### config.mk
export PLATFORM = ihp-sg13g2
export DESIGN_NAME = tick_stretcher
export DESIGN_NICKNAME = d
export VERILOG_FILES = /design/src/rtl/tick_stretcher.sv
export SDC_FILE = /design/constraint.sdc
export NUM_CORES = 1
export LEC_CHECK = 0
export ABC_AREA = 0
export BUFFER_PORTS_ARGS = -buffer_cell sg13g2_buf_2
export CAP_MARGIN = 10
export CORE_AREA = 20 20 83 86
export DETAILED_ROUTE_END_ITERATION = 8
export DIE_AREA = 0 0 103 106
export GPL_TIMING_DRIVEN = 0
export HOLD_SLACK_MARGIN = 0.12
export PLACE_DENSITY = 0.8
export SYNTH_ARGS = -nofsm -noshare
export SYNTH_HDL_FRONTEND = slang
export SYNTH_SLANG_ARGS = --single-unit
### constraint.sdc
create_clock -name clk -period 2.3 [get_ports clk]
set_input_delay 0.23 -clock clk [delete_from_list [all_inputs] [get_ports clk]]
set_output_delay 0.23 -clock clk [all_outputs]
set_load 0.005 [all_outputs]
### src/rtl/tick_stretcher.sv
// tick_stretcher: stretches single-cycle ticks into registered levels
// of programmable length, with optional retrigger and a trailing low gap.
module tick_stretcher #(
    parameter int CNT_W      = 4,
    parameter int GAP_CYCLES = 1,
    parameter int DROP_W     = 8
) (
    input  logic              clk,
    input  logic              rst,
    input  logic              tick,
    input  logic [CNT_W-1:0]  len,
    input  logic              retrig,
    output logic              level,
    output logic              done,
    output logic              busy,
    output logic [DROP_W-1:0] drop_cnt
);

    typedef enum logic [1:0] {
        IDLE = 2'd0,
        HOLD = 2'd1,
        GAP  = 2'd2
    } state_t;

    // Reload value for the gap counter; unused when there is no gap.
    localparam int GAP_LOAD = (GAP_CYCLES > 0) ? GAP_CYCLES - 1 : 0;
    localparam logic [CNT_W-1:0] GAP_LD = CNT_W'(GAP_LOAD);
    localparam logic [CNT_W-1:0] ONE    = CNT_W'(1);
    localparam logic [DROP_W-1:0] D_ONE = DROP_W'(1);

    state_t            state, state_n;
    logic [CNT_W-1:0]  cnt, cnt_n;
    logic              level_n;
    logic              done_n;
    logic              busy_n;
    logic [DROP_W-1:0] drop_n;
    logic [CNT_W-1:0]  len_eff;
    logic              drop_sat;

    // A zero length still gives a one-cycle level.
    always_comb begin
        len_eff = (len == '0) ? ONE : len;
    end

    always_comb begin
        drop_sat = (drop_cnt == '1);
    end

    // Next state, counter and registered outputs.
    always_comb begin
        state_n = state;
        cnt_n   = cnt;
        level_n = 1'b0;
        done_n  = 1'b0;
        busy_n  = 1'b0;
        drop_n  = drop_cnt;
        unique case (state)
            IDLE: begin
                if (tick) begin
                    state_n = HOLD;
                    cnt_n   = len_eff - ONE;
                    level_n = 1'b1;
                    busy_n  = 1'b1;
                end
            end
            HOLD: begin
                if (tick && !retrig && !drop_sat) begin
                    drop_n = drop_cnt + D_ONE;
                end
                if (tick && retrig) begin
                    cnt_n   = len_eff - ONE;
                    level_n = 1'b1;
                    busy_n  = 1'b1;
                end else if (cnt != '0) begin
                    cnt_n   = cnt - ONE;
                    level_n = 1'b1;
                    busy_n  = 1'b1;
                end else begin
                    done_n = 1'b1;
                    if (GAP_CYCLES > 0) begin
                        state_n = GAP;
                        cnt_n   = GAP_LD;
                        busy_n  = 1'b1;
                    end else begin
                        state_n = IDLE;
                        cnt_n   = '0;
                    end
                end
            end
            GAP: begin
                if (tick && !drop_sat) begin
                    drop_n = drop_cnt + D_ONE;
                end
                if (cnt == '0) begin
                    state_n = IDLE;
                end else begin
                    cnt_n  = cnt - ONE;
                    busy_n = 1'b1;
                end
            end
            default: begin
                state_n = IDLE;
                cnt_n   = '0;
            end
        endcase
    end

    // State and output registers with synchronous active-low reset.
    always_ff @(posedge clk) begin
        if (!rst) begin
            state    <= IDLE;
            cnt      <= '0;
            level    <= 1'b0;
            done     <= 1'b0;
            busy     <= 1'b0;
            drop_cnt <= '0;
        end else begin
            state    <= state_n;
            cnt      <= cnt_n;
            level    <= level_n;
            done     <= done_n;
            busy     <= busy_n;
            drop_cnt <= drop_n;
        end
    end

endmodule
### ihp-sg13g2_excerpts/config.mk
# Excerpt of ihp-sg13g2/config.mk
# The design's config.mk overrides what is set with ?=.
export DONT_USE_CELLS += \
sg13g2_lgcp_1 \
sg13g2_sighold \
sg13g2_slgcp_1 \
sg13g2_dfrbp_2
export MIN_ROUTING_LAYER    ?= Metal2
export MAX_ROUTING_LAYER    ?= Metal5
### ihp-sg13g2_excerpts/tech.lef
# Excerpt of ihp-sg13g2/lef/sg13g2_tech.lef
LAYER Metal2
  TYPE ROUTING ;
  DIRECTION VERTICAL ;
  PITCH 0.48 ;
  WIDTH 0.20 ;
END Metal2
LAYER Metal3
  TYPE ROUTING ;
  DIRECTION HORIZONTAL ;
  PITCH 0.42 ;
  WIDTH 0.20 ;
END Metal3
LAYER Metal4
  TYPE ROUTING ;
  DIRECTION VERTICAL ;
  PITCH 0.48 ;
  WIDTH 0.20 ;
END Metal4
LAYER Metal5
  TYPE ROUTING ;
  DIRECTION HORIZONTAL ;
  PITCH 0.42 ;
  WIDTH 0.20 ;
END Metal5
# Excerpt of ihp-sg13g2/lef/sg13g2_stdcell.lef
SITE CoreSite
  CLASS CORE ;
  SIZE 0.48 BY 3.78 ;
END CoreSite
### ihp-sg13g2_excerpts/setRC.tcl
# Excerpt of ihp-sg13g2/setRC.tcl
# kohm/um and pF/um, for estimates until the routed wires are extracted.
set_layer_rc -layer Metal2 -resistance 2.53519E-03 -capacitance 1.69121E-04
set_layer_rc -layer Metal3 -resistance 1.54329E-03 -capacitance 1.82832E-04
set_layer_rc -layer Metal4 -resistance 6.31424E-04 -capacitance 1.66454E-04
set_layer_rc -layer Metal5 -resistance 6.84051E-04 -capacitance 8.57431E-05
set_wire_rc -signal -resistance 2.07259E-03 -capacitance 1.73072E-04
set_wire_rc -clock -resistance 2.48603E-03 -capacitance 1.44812E-04
### ihp-sg13g2_excerpts/cells.lib
/* Excerpt of the cell library that the flow read, with its values unchanged. It holds, for a
   selection of cell families, the type with the most total area after synthesis (run 1). It also
   covers part of the worst setup path after synthesis (run 1). Some of that path's arcs have their
   delay table, with only the index points near the path's slews and loads. Where several tables fit
   an arc's edges, the slowest sets its delay; tables that set no delay on this path are left out.
   The other tables are samples, cut to their first index points. Everything else is left out. */
/* ihp-sg13g2/lib/sg13g2_stdcell_typ_1p20V_25C.lib */
library (sg13g2_stdcell_typ_1p20V_25C) {
  delay_model : table_lookup;
  capacitive_load_unit (1,pf);
  leakage_power_unit : "1pW";
  time_unit : "1ns";
  voltage_unit : "1V";
  nom_temperature : 25;
  nom_voltage : 1.2;
  operating_conditions (sg13g2_stdcell_typ_1p20V_25C) {
    process : 1;
    temperature : 25;
    voltage : 1.2;
  }
  power_lut_template (POWER_7x7ds1) {
    variable_1 : input_transition_time;
    variable_2 : total_output_net_capacitance;
  }
  lu_table_template (TIMING_DELAY_7x7ds1) {
    variable_1 : input_net_transition;
    variable_2 : total_output_net_capacitance;
  }
  power_lut_template (passive_POWER_7x1ds1) {
    variable_1 : input_transition_time;
  }
  cell (sg13g2_dfrbpq_1) {
    area : 48.9888;
    cell_leakage_power : 510.516;
    pin (Q) {
      direction : "output";
      function : "IQ";
    }
    pin (CLK) {
      direction : "input";
      capacitance : 0.00276968;
      internal_power () {
        rise_power (passive_POWER_7x1ds1) {
          index_1 ("0.0186, 0.0966");
          values ( \
            "0.0110468, 0.0106605" \
          );
        }
      }
    }
    pin (D) {
      direction : "input";
      capacitance : 0.00141962;
    }
    pin (RESET_B) {
      direction : "input";
      capacitance : 0.00508666;
    }
    ff (IQ,IQN) {
      clear : "RESET_B'";
      clocked_on : "CLK";
      next_state : "D";
    }
  }
  cell (sg13g2_mux2_1) {
    area : 18.144;
    pin (X) {
      direction : "output";
      function : "(!S*A0)+(S*A1)";
      timing () {
        related_pin : "A1";
        timing_sense : positive_unate;
        timing_type : combinational;
        cell_fall (TIMING_DELAY_7x7ds1) {
          index_1 ("0.0186, 0.0966");
          index_2 ("0.0234, 0.039, 0.0648");
          values ( \
            "0.171768, 0.209285, 0.267736", \
            "0.204437, 0.242149, 0.300674" \
          );
        }
      }
    }
    pin (A0) {
      direction : "input";
      capacitance : 0.00278055;
    }
    pin (A1) {
      direction : "input";
      capacitance : 0.00288461;
    }
    pin (S) {
      direction : "input";
      capacitance : 0.00505031;
    }
  }
  cell (sg13g2_nand2b_1) {
    area : 9.072;
    pin (Y) {
      direction : "output";
      function : "!(!A_N*B)";
      timing () {
        related_pin : "A_N";
        timing_sense : positive_unate;
        timing_type : combinational;
        cell_fall (TIMING_DELAY_7x7ds1) {
          index_1 ("0.0186, 0.0966");
          index_2 ("0.001, 0.0234, 0.039");
          values ( \
            "0.0626503, 0.158686, 0.222765", \
            "0.0948581, 0.191487, 0.25572" \
          );
        }
      }
    }
    pin (A_N) {
      direction : "input";
      capacitance : 0.00224218;
    }
    pin (B) {
      direction : "input";
      capacitance : 0.00302537;
    }
  }
  cell (sg13g2_nor2_1) {
    area : 7.2576;
    cell_leakage_power : 82.9235;
    pin (Y) {
      direction : "output";
      function : "!(A+B)";
      timing () {
        related_pin : "B";
        timing_sense : negative_unate;
        timing_type : combinational;
        cell_fall (TIMING_DELAY_7x7ds1) {
          index_1 ("0.0186, 0.0966, 0.174");
          index_2 ("0.001, 0.0234, 0.039");
          values ( \
            "0.0219387, 0.0737406, 0.108211", \
            "0.0431965, 0.119781, 0.157191", \
            "0.0545436, 0.154157, 0.198188" \
          );
        }
      }
    }
    pin (A) {
      direction : "input";
      capacitance : 0.00304068;
    }
    pin (B) {
      direction : "input";
      capacitance : 0.00291906;
    }
  }
  cell (sg13g2_nor4_1) {
    area : 10.8864;
    pin (Y) {
      direction : "output";
      function : "!(A+B+C+D)";
      timing () {
        related_pin : "B";
        timing_sense : negative_unate;
        timing_type : combinational;
        cell_rise (TIMING_DELAY_7x7ds1) {
          index_1 ("0.0186, 0.0966");
          index_2 ("0.001, 0.0234");
          values ( \
            "0.110973, 0.377816", \
            "0.136035, 0.404107" \
          );
        }
      }
    }
    pin (A) {
      direction : "input";
      capacitance : 0.00298675;
    }
    pin (B) {
      direction : "input";
      capacitance : 0.003003;
    }
    pin (C) {
      direction : "input";
      capacitance : 0.00297233;
    }
    pin (D) {
      direction : "input";
      capacitance : 0.00283259;
    }
  }
  cell (sg13g2_o21ai_1) {
    area : 9.072;
    cell_leakage_power : 126.64;
    pin (Y) {
      direction : "output";
      function : "!((A1+A2)*B1)";
      internal_power () {
        related_pin : "B1";
        rise_power (POWER_7x7ds1) {
          index_1 ("0.0186, 0.0966, 0.174");
          index_2 ("0.001, 0.0234");
          values ( \
            "0.00172614, 0.00224959", \
            "0.00156982, 0.00200902", \
            "0.00172095, 0.00186158" \
          );
        }
      }
    }
    pin (A1) {
      direction : "input";
      capacitance : 0.00337155;
    }
    pin (A2) {
      direction : "input";
      capacitance : 0.0033406;
    }
    pin (B1) {
      direction : "input";
      capacitance : 0.00320963;
    }
  }
  cell (sg13g2_xnor2_1) {
    area : 14.5152;
    pin (Y) {
      direction : "output";
      function : "!(A^B)";
      timing () {
        related_pin : "B";
        timing_sense : positive_unate;
        timing_type : combinational;
        when : "A";
        cell_rise (TIMING_DELAY_7x7ds1) {
          index_1 ("0.0186, 0.0966, 0.174");
          index_2 ("0.001, 0.0234");
          values ( \
            "0.0680719, 0.134896", \
            "0.100331, 0.168662", \
            "0.121679, 0.190904" \
          );
        }
      }
    }
    pin (A) {
      direction : "input";
      capacitance : 0.00562179;
    }
    pin (B) {
      direction : "input";
      capacitance : 0.00508831;
    }
  }
}
Use of the excerpt's cells after synthesis (run 1).
Cells by type: dfrbpq_1 (number 17, area of all instances 832.8 um^2); o21ai_1 (number 14, area of all instances 127.0 um^2); nor2_1 (number 16, area of all instances 116.1 um^2); xnor2_1 (number 6, area of all instances 87.1 um^2); nor4_1 (number 7, area of all instances 76.2 um^2); nand2b_1 (number 5, area of all instances 45.4 um^2); mux2_1 (number 2, area of all instances 36.3 um^2); other types (17) (number 61, area of all instances 537.0 um^2); all cells (number 128, area of all instances 1857.9 um^2).

Cell delays on the worst setup path before layout (run 1). Ideal clock, no wire load.

Path kind: input-to-reg. Input arrival: 0.2300 ns.

Arc by arc: nand2b_1 (timing arc A_N->Y, edges fall->fall, input transition 0.0000 ns, fanout 4, load 0.0119 pF, arc delay 0.1016 ns, output arrival 0.3316 ns); mux2_1 (timing arc A1->X, edges fall->fall, input transition 0.0846 ns, fanout 7, load 0.0237 pF, arc delay 0.2002 ns, output arrival 0.5318 ns); nor4_1 (timing arc B->Y, edges fall->rise, input transition 0.0940 ns, fanout 1, load 0.0051 pF, arc delay 0.1844 ns, output arrival 0.7162 ns); xnor2_1 (timing arc B->Y, edges rise->rise, input transition 0.1671 ns, fanout 1, load 0.0030 pF, arc delay 0.1259 ns, output arrival 0.8421 ns); nor2_1 (timing arc B->Y, edges rise->fall, input transition 0.0800 ns, fanout 1, load 0.0014 pF, arc delay 0.0400 ns, output arrival 0.8822 ns).

Arrival time: 0.8822 ns. Data required time: 2.1763 ns. Path slack: 1.2941 ns.

==> metrics.md, run 1 <==
| Metric | Value |
|---|---|
| Most numerous cell in the Yosys netlist | dfrbpq_1 |
| Final Hold Fails | 0 |
| Tightest Pin Transition | 0.2808 ns |
| Fin crit share | 50.74% |
| PortBufs | 17 |
| Max clock buf depth | 2 |
| Max-fanout violation count | 0 |
| Slew margin rel. | 88.80% |
| DIE HEIGHT | 106 um |
| Die area | 0.01092 sq mm |
| CP endpoint kind | flop |
| Ys flop type | dfrbpq_1 |
| Top-area cell type share of the netlist area | 44.83% |
| Gpl congestion | 0.5251 |
| Most instantiated cells after synthesis | dfrbpq_1, nor2_1, o21ai_1 |
| Worst Skew | 0.01856 ns |
| Router iterations before antenna repair | 4 |
| Htree depth | 2 |
| Final wirelength | 3392 um |
| Hold crit path type | in2reg |
| Initial Util | 49.23% |
| Post-Syn Instances | 128 |
| Total grt overflow | 0 |
| Fin cells | 173 |
| Slew Limit Fails | 0 |
| Place WS | 1.126 ns |
| Initial antenna violation count | 0 |
| Post-DRT Antenna Nets | 0 |
| Leading area contributor after synthesis | dfrbpq_1 |
| # rows | 16 |
| Vias in the first global route | 928 |
| Cts repair resizes | 0 |
| Via count | 954 |
| # Taps | 0 |
| Final critical-path required period | 1.167 ns |
| CTS tree | built |
| Post-CTS Hold Fix Bufs | 0 |
| Synthesized area | 0.001858 sq mm |
| Wire per inst | 19.61 um |
| FF-to-FF End | drop_cnt[3] |
| Hold Path Sink | drop_cnt[7] |
| Post-synth cell types | 24 |
| Post-CTS Repair Setup Buffers | 0 |
| Global Route Usage Sum | 4.778% |
| Synth warnings | 1 |
| Clock sinks | 17 |
| Area Growth Syn to Fin | 19.43% |
| RSZ-0062 raised after global routing | false |
| Peak VDD IR | 0.002111 V |
| Yosys reg bits | 17 |
| Initial DRC count | 153 |
| Largest net degree at the start of global routing | 9 |
| Max cap viols | 0 |
| CTS Root Cell | buf_2 |
| Leak | 101.9 nW |
| CTS clock-pin slew for the worst setup and hold paths | 0.08 ns |
| Hold Path Depth | 3 |
| DRC Markers | 0 |
| First-pass GRT wire length | 5601 um |
| Dpl cells | 165 |
| Final worst slack | 1.133 ns |
| Crit-path max FO | 6 |
| Sequential cell area fraction in the yosys report | 44.83% |
| Hold_sp | rst |
| Share of layout cells above drive strength 1 | 13.87% |
| Pwr dens | 289.0 mW/mm^2 |
| Number of vias per cell | 5.514 |
| Max Freq | 856.8 MHz |
| Final #Nets | 180 |
| DP HPWL | 2647 um |
| Status | finished clean |
| Total core area | 0.003774 sq mm |
| Die X | 103 um |
| Startpoint Class | flop |
| R2r setup slk | 1.13 ns |
| I/O pin cnt | 19 |
| Worst r2r src | drop_cnt[0] |
| Data required time of the worst path | 2.36 ns |
| Crit Path Class | reg2reg |
| Inserted Diodes | 0 |
| Clk Latency, worst-skew pair | 0.20 ns |
| Critical Path AT | 1.23 ns |
| Final setup fails | 0 |
| R2R cell count | 5 |
| Num CTS Buffers | 5 |
| Core Util, Final | 58.80% |
| Syn Area/Cell | 14.52 sq um |
| Largest cells by area after synthesis | dfrbpq_1, o21ai_1, nor2_1, a21oi_1, xnor2_1 |
| Setup tns final | 0 ns |
## worst max-delay path by stage
stage / startpoint / end / slack, ns / cells past startpoint
6_report: drop_cnt[0] / drop_cnt[3] / 1.13 / 5
5_1_grt: drop_cnt[0] / drop_cnt[1] / 1.00 / 5
4_1_cts: drop_cnt[0] / drop_cnt[1] / 1.14 / 5
3_5_place_dp: retrig / drop_cnt[2] / 1.13 / 6
3_3_place_gp: retrig / drop_cnt[1] / 1.14 / 6
2_1_floorplan: retrig / drop_cnt[4] / 1.29 / 5
## state kept, by name (all words and copies together), names as in the netlist
register / count
level: 1
cnt: 4
busy: 1
done: 1
drop_cnt: 8
state: 2
## cells by family after synthesis
logic type / count (synthesis) / synth area share, %
flops: 17 / 44.83
mux: 2 / 1.953
other cells: 1 / 0.3906
buf+inv: 13 / 4.297
xor+xnor: 6 / 4.688
simple gates: 60 / 29.30
compound gates: 29 / 14.55
## critical path, stage by stage (launching register included)
cell,delay [ns]
dfrbpq_1,0.25
nand4_1,0.29
nor3_2,0.25
nor4_1,0.09
xnor2_1,0.10
nor2_1,0.07
## where the power goes
part | internal (mW) | switching [mW]
combinational | 0.0370 | 0.0546
sequential | 0.419 | 0.00939
clock | 0.0472 | 0.0738
total | 0.503 | 0.138
## cells in the final DEF, fill, tap and decap left out, types with 7 or more instances in the layout
master    synthesis  routed
buf_2             0      22
dfrbpq_1         17      17
tiehi             1      17
nor2_1           16      16
o21ai_1          14      14
a21oi_1          12      12
inv_1             8      11
nand2_1          11      11
buf_1             5       9
nor4_1            7       7
## routing by layer
layer	global-route usage, %	routed length, um	up-vias
Metal4	0	110	0
Metal1	-	-	524
Metal2	13.75	1918	402
Metal3	6.485	1363	28
Metal5	0	0	-
## cell type report
cell class              instances  area (sq um)
fillers                       225          1555
multi-input cells              97         938.0
flip-flops and latches         17         832.8
repair buffers                 21         183.3
tie cells                      17         123.4
clock buffers                   5         45.36
inverters                       8         43.55
plain buffers                   5         36.29
clock inverters                 3         16.33
## stage by stage
step	hold slack (ns)	instance area (sq um)	power, mW
floorplan	0.2933	1974	0.4980
global placement	0.2994	2128	0.5205
detailed placement	0.3046	2157	0.5255
CTS	0.2030	2219	0.6445
global route	0.2008	2219	0.6721
finish	0.2075	2219	0.6412
No activity file was read; power rests on OpenSTA's default activity.
==> run 2, diff against run 1 <==
ABC_AREA = 1   (was 0)
clock period = 1 ns   (was 2.3 ns; I/O delays follow)
==> run 2 against run 1 <==
Compared with the run above:
- largest power group unchanged
- cell count up 16%
- sequential share of layout area down 3.7 points
- non-clock buffer count up 22
- the run now ends with negative setup slack unresolved
==> metrics.md, run 2 <==
| Metric | Value |
|---|---|
| Status | finished with violations |
| Failing checks | negative setup slack |
| CTS clock-pin slew for the worst setup and hold paths | 0.06 ns (-0.02 ns) |
| Htree depth | 2 (unchanged) |
| Peak VDD IR | 0.006459 V (+210%) |
| Die X | 103 um (unchanged) |
| Most common cell on crit path | nand2_2 |
| Share of layout cells above drive strength 1 | 30.85% (+17 points) |
| Total core area | 0.003774 sq mm (unchanged) |
| Crit-path max FO | 7 (+1) |
| Commonest non-fill, non-tap cell in the layout | buf_2 |
| # rows | 16 (unchanged) |
| Area Growth Syn to Fin | 41.10% |
| Buf/Inv on CP | 3 (+3) |
| Post-synthesis simple-gate area fraction | 28.94% (-0.36 points) |
| CP Depth | 10 (+5) |
| Wire length on Metal4 | 162 um (+47%) |
| Syn Area/Cell | 13.76 sq um (-5.2%) |
| Num CTS Buffers | 5 (unchanged) |
| Mux cell area share after synthesis | 0% (-2.0 points) |
| Critical Path AT | 1.15 ns (-0.08 ns) |
| Worst Skew | 0.01084 ns (-0.007713 ns) |
| Post-Syn Instances | 129 (+0.78%) |
| Metal3 routed WL | 1332 um (-2.3%) |
| DP HPWL | 2521 um (-4.7%) |
| Top-area cell type share of the netlist area | 46.93% (+2.1 points) |
| Max-fanout violation count | 0 (unchanged) |
| CTS Root Cell | buf_2 |
| Slew margin rel. | 90.85% (+2.0 points) |
| Most frequent cells in the layout | buf_2, buf_1, inv_1, tiehi |
| Sequential cell area fraction in the yosys report | 46.93% (+2.1 points) |
| CP cell instances | inv_2 > nand2_2 > inv_2 > nand2b_1 > a21oi_2 > buf_8 > nand2_2 > nand2_2 > nand2_2 > nor2_2 |
| Post-synth cell types | 21 (-13%) |
| Clock sinks | 17 (unchanged) |
| Router iterations before antenna repair | 4 (unchanged) |
| Final critical-path required period | 1.080 ns (-0.08724 ns) |
| Max Freq | 926.0 MHz (+8.1%) |
| DRC Markers | 0 (unchanged) |
| R2r setup slk | -0.08 ns (-1.21 ns) |
| RSZ-0062 raised after global routing | true |
| Synthesized area | 0.001774 sq mm (-4.5%) |
| Leading area contributor after synthesis | dfrbpq_1 |
| Gpl congestion | 0.5150 (-1.9%) |
| Largest cells by area after synthesis | dfrbpq_1, a21oi_1, nand2_1, inv_1, nor2_1 |
| Crit Path Class | reg2reg |
| Max clock buf depth | 2 (unchanged) |
| Initial antenna violation count | 0 (unchanged) |
| CP endpoint kind | flop |
| FF-to-FF End | drop_cnt[1] |
| Startpoint Class | flop |
| Hold slack final | 0.1883 ns (-0.01929 ns) |
| Slew Limit Fails | 0 (unchanged) |
| Global Route Usage Sum | 5.077% (+0.30 points) |
| Largest family of logic cells by synthesized area | simple AND/OR/NAND/NOR gates |
| Regs by FF count | drop_cnt x8, cnt x4, state x2 |
| Post-DRT Antenna Nets | 0 (unchanged) |
| XOR/XNOR share of the synthesized area | 4.090% (-0.60 points) |
| CP peak stage delay | 0.19 ns (-0.10 ns) |
| Max cap viols | 0 (unchanged) |
| CTS tree | built |
| Yosys reg bits | 17 (unchanged) |
| Final wirelength | 3875 um (+14%) |
| # Taps | 0 (unchanged) |
| Final Hold Fails | 0 (unchanged) |
| Largest net degree at the start of global routing | 9 (unchanged) |
| Wire per inst | 19.28 um (-1.7%) |
| Pwr dens | 652.0 mW/mm^2 (+130%) |
| PortBufs | 18 (+1) |
| Routed length on Metal2 | 2380 um (+24%) |
| Ys flop type | dfrbpq_1 |
| Initial DRC count | 31 (-80%) |
| Vias in the first global route | 972 (+4.7%) |
| Crit-path leading delay family | simple AND/OR/NAND/NOR gates |
| Die area | 0.01092 sq mm (unchanged) |
| Data required time of the worst path | 1.07 ns (-1.29 ns) |
| First-pass GRT wire length | 5940 um (+6.1%) |
| Total grt overflow | 0 (unchanged) |
| Final #Nets | 208 (+16%) |
| Largest reg by FF count | drop_cnt |
| R2R cell count | 10 (+5) |
| Fin crit share | 108.0% (+57 points) |
| Initial Util | 47.02% (-2.2 points) |
| Via count | 1032 (+8.2%) |
| Clk Latency, worst-skew pair | 0.19 ns (about the same) |
| Crit path launch | state[1] |
| Crit path to | drop_cnt[1] |
| I/O pin cnt | 19 (unchanged) |
| Inserted Diodes | 0 (unchanged) |
| DIE HEIGHT | 106 um (unchanged) |
| Post-synthesis compound-gate area fraction | 13.80% (-0.74 points) |
| Hold crit path type | in2reg |
| Max reg flops | 8 (unchanged) |
| Overall Power | 1.632 mW (+150%) |
| Final setup fails | 6 (+6) |
| Leak | 92.54 nW (-9.2%) |
| Most instantiated cells after synthesis | inv_1, nand2_1, dfrbpq_1 |
| Tightest Pin Transition | 0.2295 ns (-0.05130 ns) |
| Final worst slack | -0.07989 ns (-1.213 ns) |
| Max stage delay cell, worst path | dfrbpq_1 |
| Synth warnings | 1 (unchanged) |
| Setup tns final | -0.1559 ns (-0.1559 ns) |
| Worst r2r src | state[1] |
| Number of vias per cell | 5.134 (-6.9%) |
-- run 2: changes by cell type in the layout (fill, tap and decap cells not counted), moves of 4 or more --
cell           previous run  this run
nor4_1                    7         2
nand2_2                   0        10
buf_1                     9        23
nor2_1                   16        10
o21ai_1                  14         8
nand3_1                   1        10
or2_1                     4         0
dlygate4sd3_1             0         4
dfrbpq_2                  0         8
inv_1                    11        17
dfrbpq_1                 17         9
a21oi_2                   0         7
inv_2                     0         5
-- run 2: area by class of cell --
class	count	area (sq um)
Fill cell	202	1270
Sequential cell	17	847.3
Clock buffer	5	45.36
Clock inverter	3	16.33
Multi-Input combinational cell	92	921.7
Tie cell	17	123.4
Timing Repair Buffer	48	437.3
Inverter	19	112.5
-- run 2: layer usage --
| metal | track usage [%] | vias up | part of all wire (%) |
|---|---|---|---|
| Metal4 | 0 | 0 | 4.2 |
| Metal2 | 15.45 | 435 | 61 |
| Metal1 | - | 560 | - |
| Metal3 | 6.287 | 37 | 34 |
| Metal5 | 0 | - | 0 |
-- run 2: worst min-delay path by stage --
stage | slack [ns] | start | to | depth (start not counted)
2_1_floorplan | 0.19 | rst | drop_cnt[1] | 2
3_3_place_gp | 0.30 | drop_cnt[4] | drop_cnt[4] | 2
3_5_place_dp | 0.30 | drop_cnt[4] | drop_cnt[4] | 2
6_report | 0.19 | tick | cnt[3] | 4
4_1_cts | 0.16 | tick | cnt[3] | 4
5_1_grt | 0.17 | tick | cnt[3] | 4
-- run 2: worst reg2reg max path, stage by stage, from the launching register on --
cell	delay (ns)
dfrbpq_1	0.19
inv_2	0.06
nand2_2	0.07
inv_2	0.03
nand2b_1	0.07
a21oi_2	0.09
buf_8	0.10
nand2_2	0.15
nand2_2	0.08
nand2_2	0.06
nor2_2	0.05
-- run 2: kinds of logic after synthesis --
group	after synthesis
and+or+nand+nor	61
DFF	17
AOI/OAI and AO/OA	26
other	1
xor gates and xnor gates	5
buffers and inverters	19
-- run 2: power breakdown --
group	switching [mW]	internal [mW]	total (mW)
combinational	0.192	0.146	0.338
sequential	0.0240	0.997	1.02
clock	0.165	0.108	0.273
-- run 2: what timing repair did --
item,4_1_cts,5_1_grt
gates resized for setup,13,22
hold endpoints to repair,3,0
setup buffers,11,13
hold buffers,4,0
setup endpoints to repair,12,13
pin swaps,6,15
-- run 2: metrics by stage --
stage	setup WS [ns]	util (%)	area, sq um	instances
after floorplan	-0.05481	-	1896	145
after global placement	-0.2574	54.57	2059	163
after detailed placement	-0.3094	54.95	2074	165
after CTS	-0.02526	61.83	2333	188
after global routing	-0.1644	66.35	2504	201
final	-0.07989	66.35	2504	201
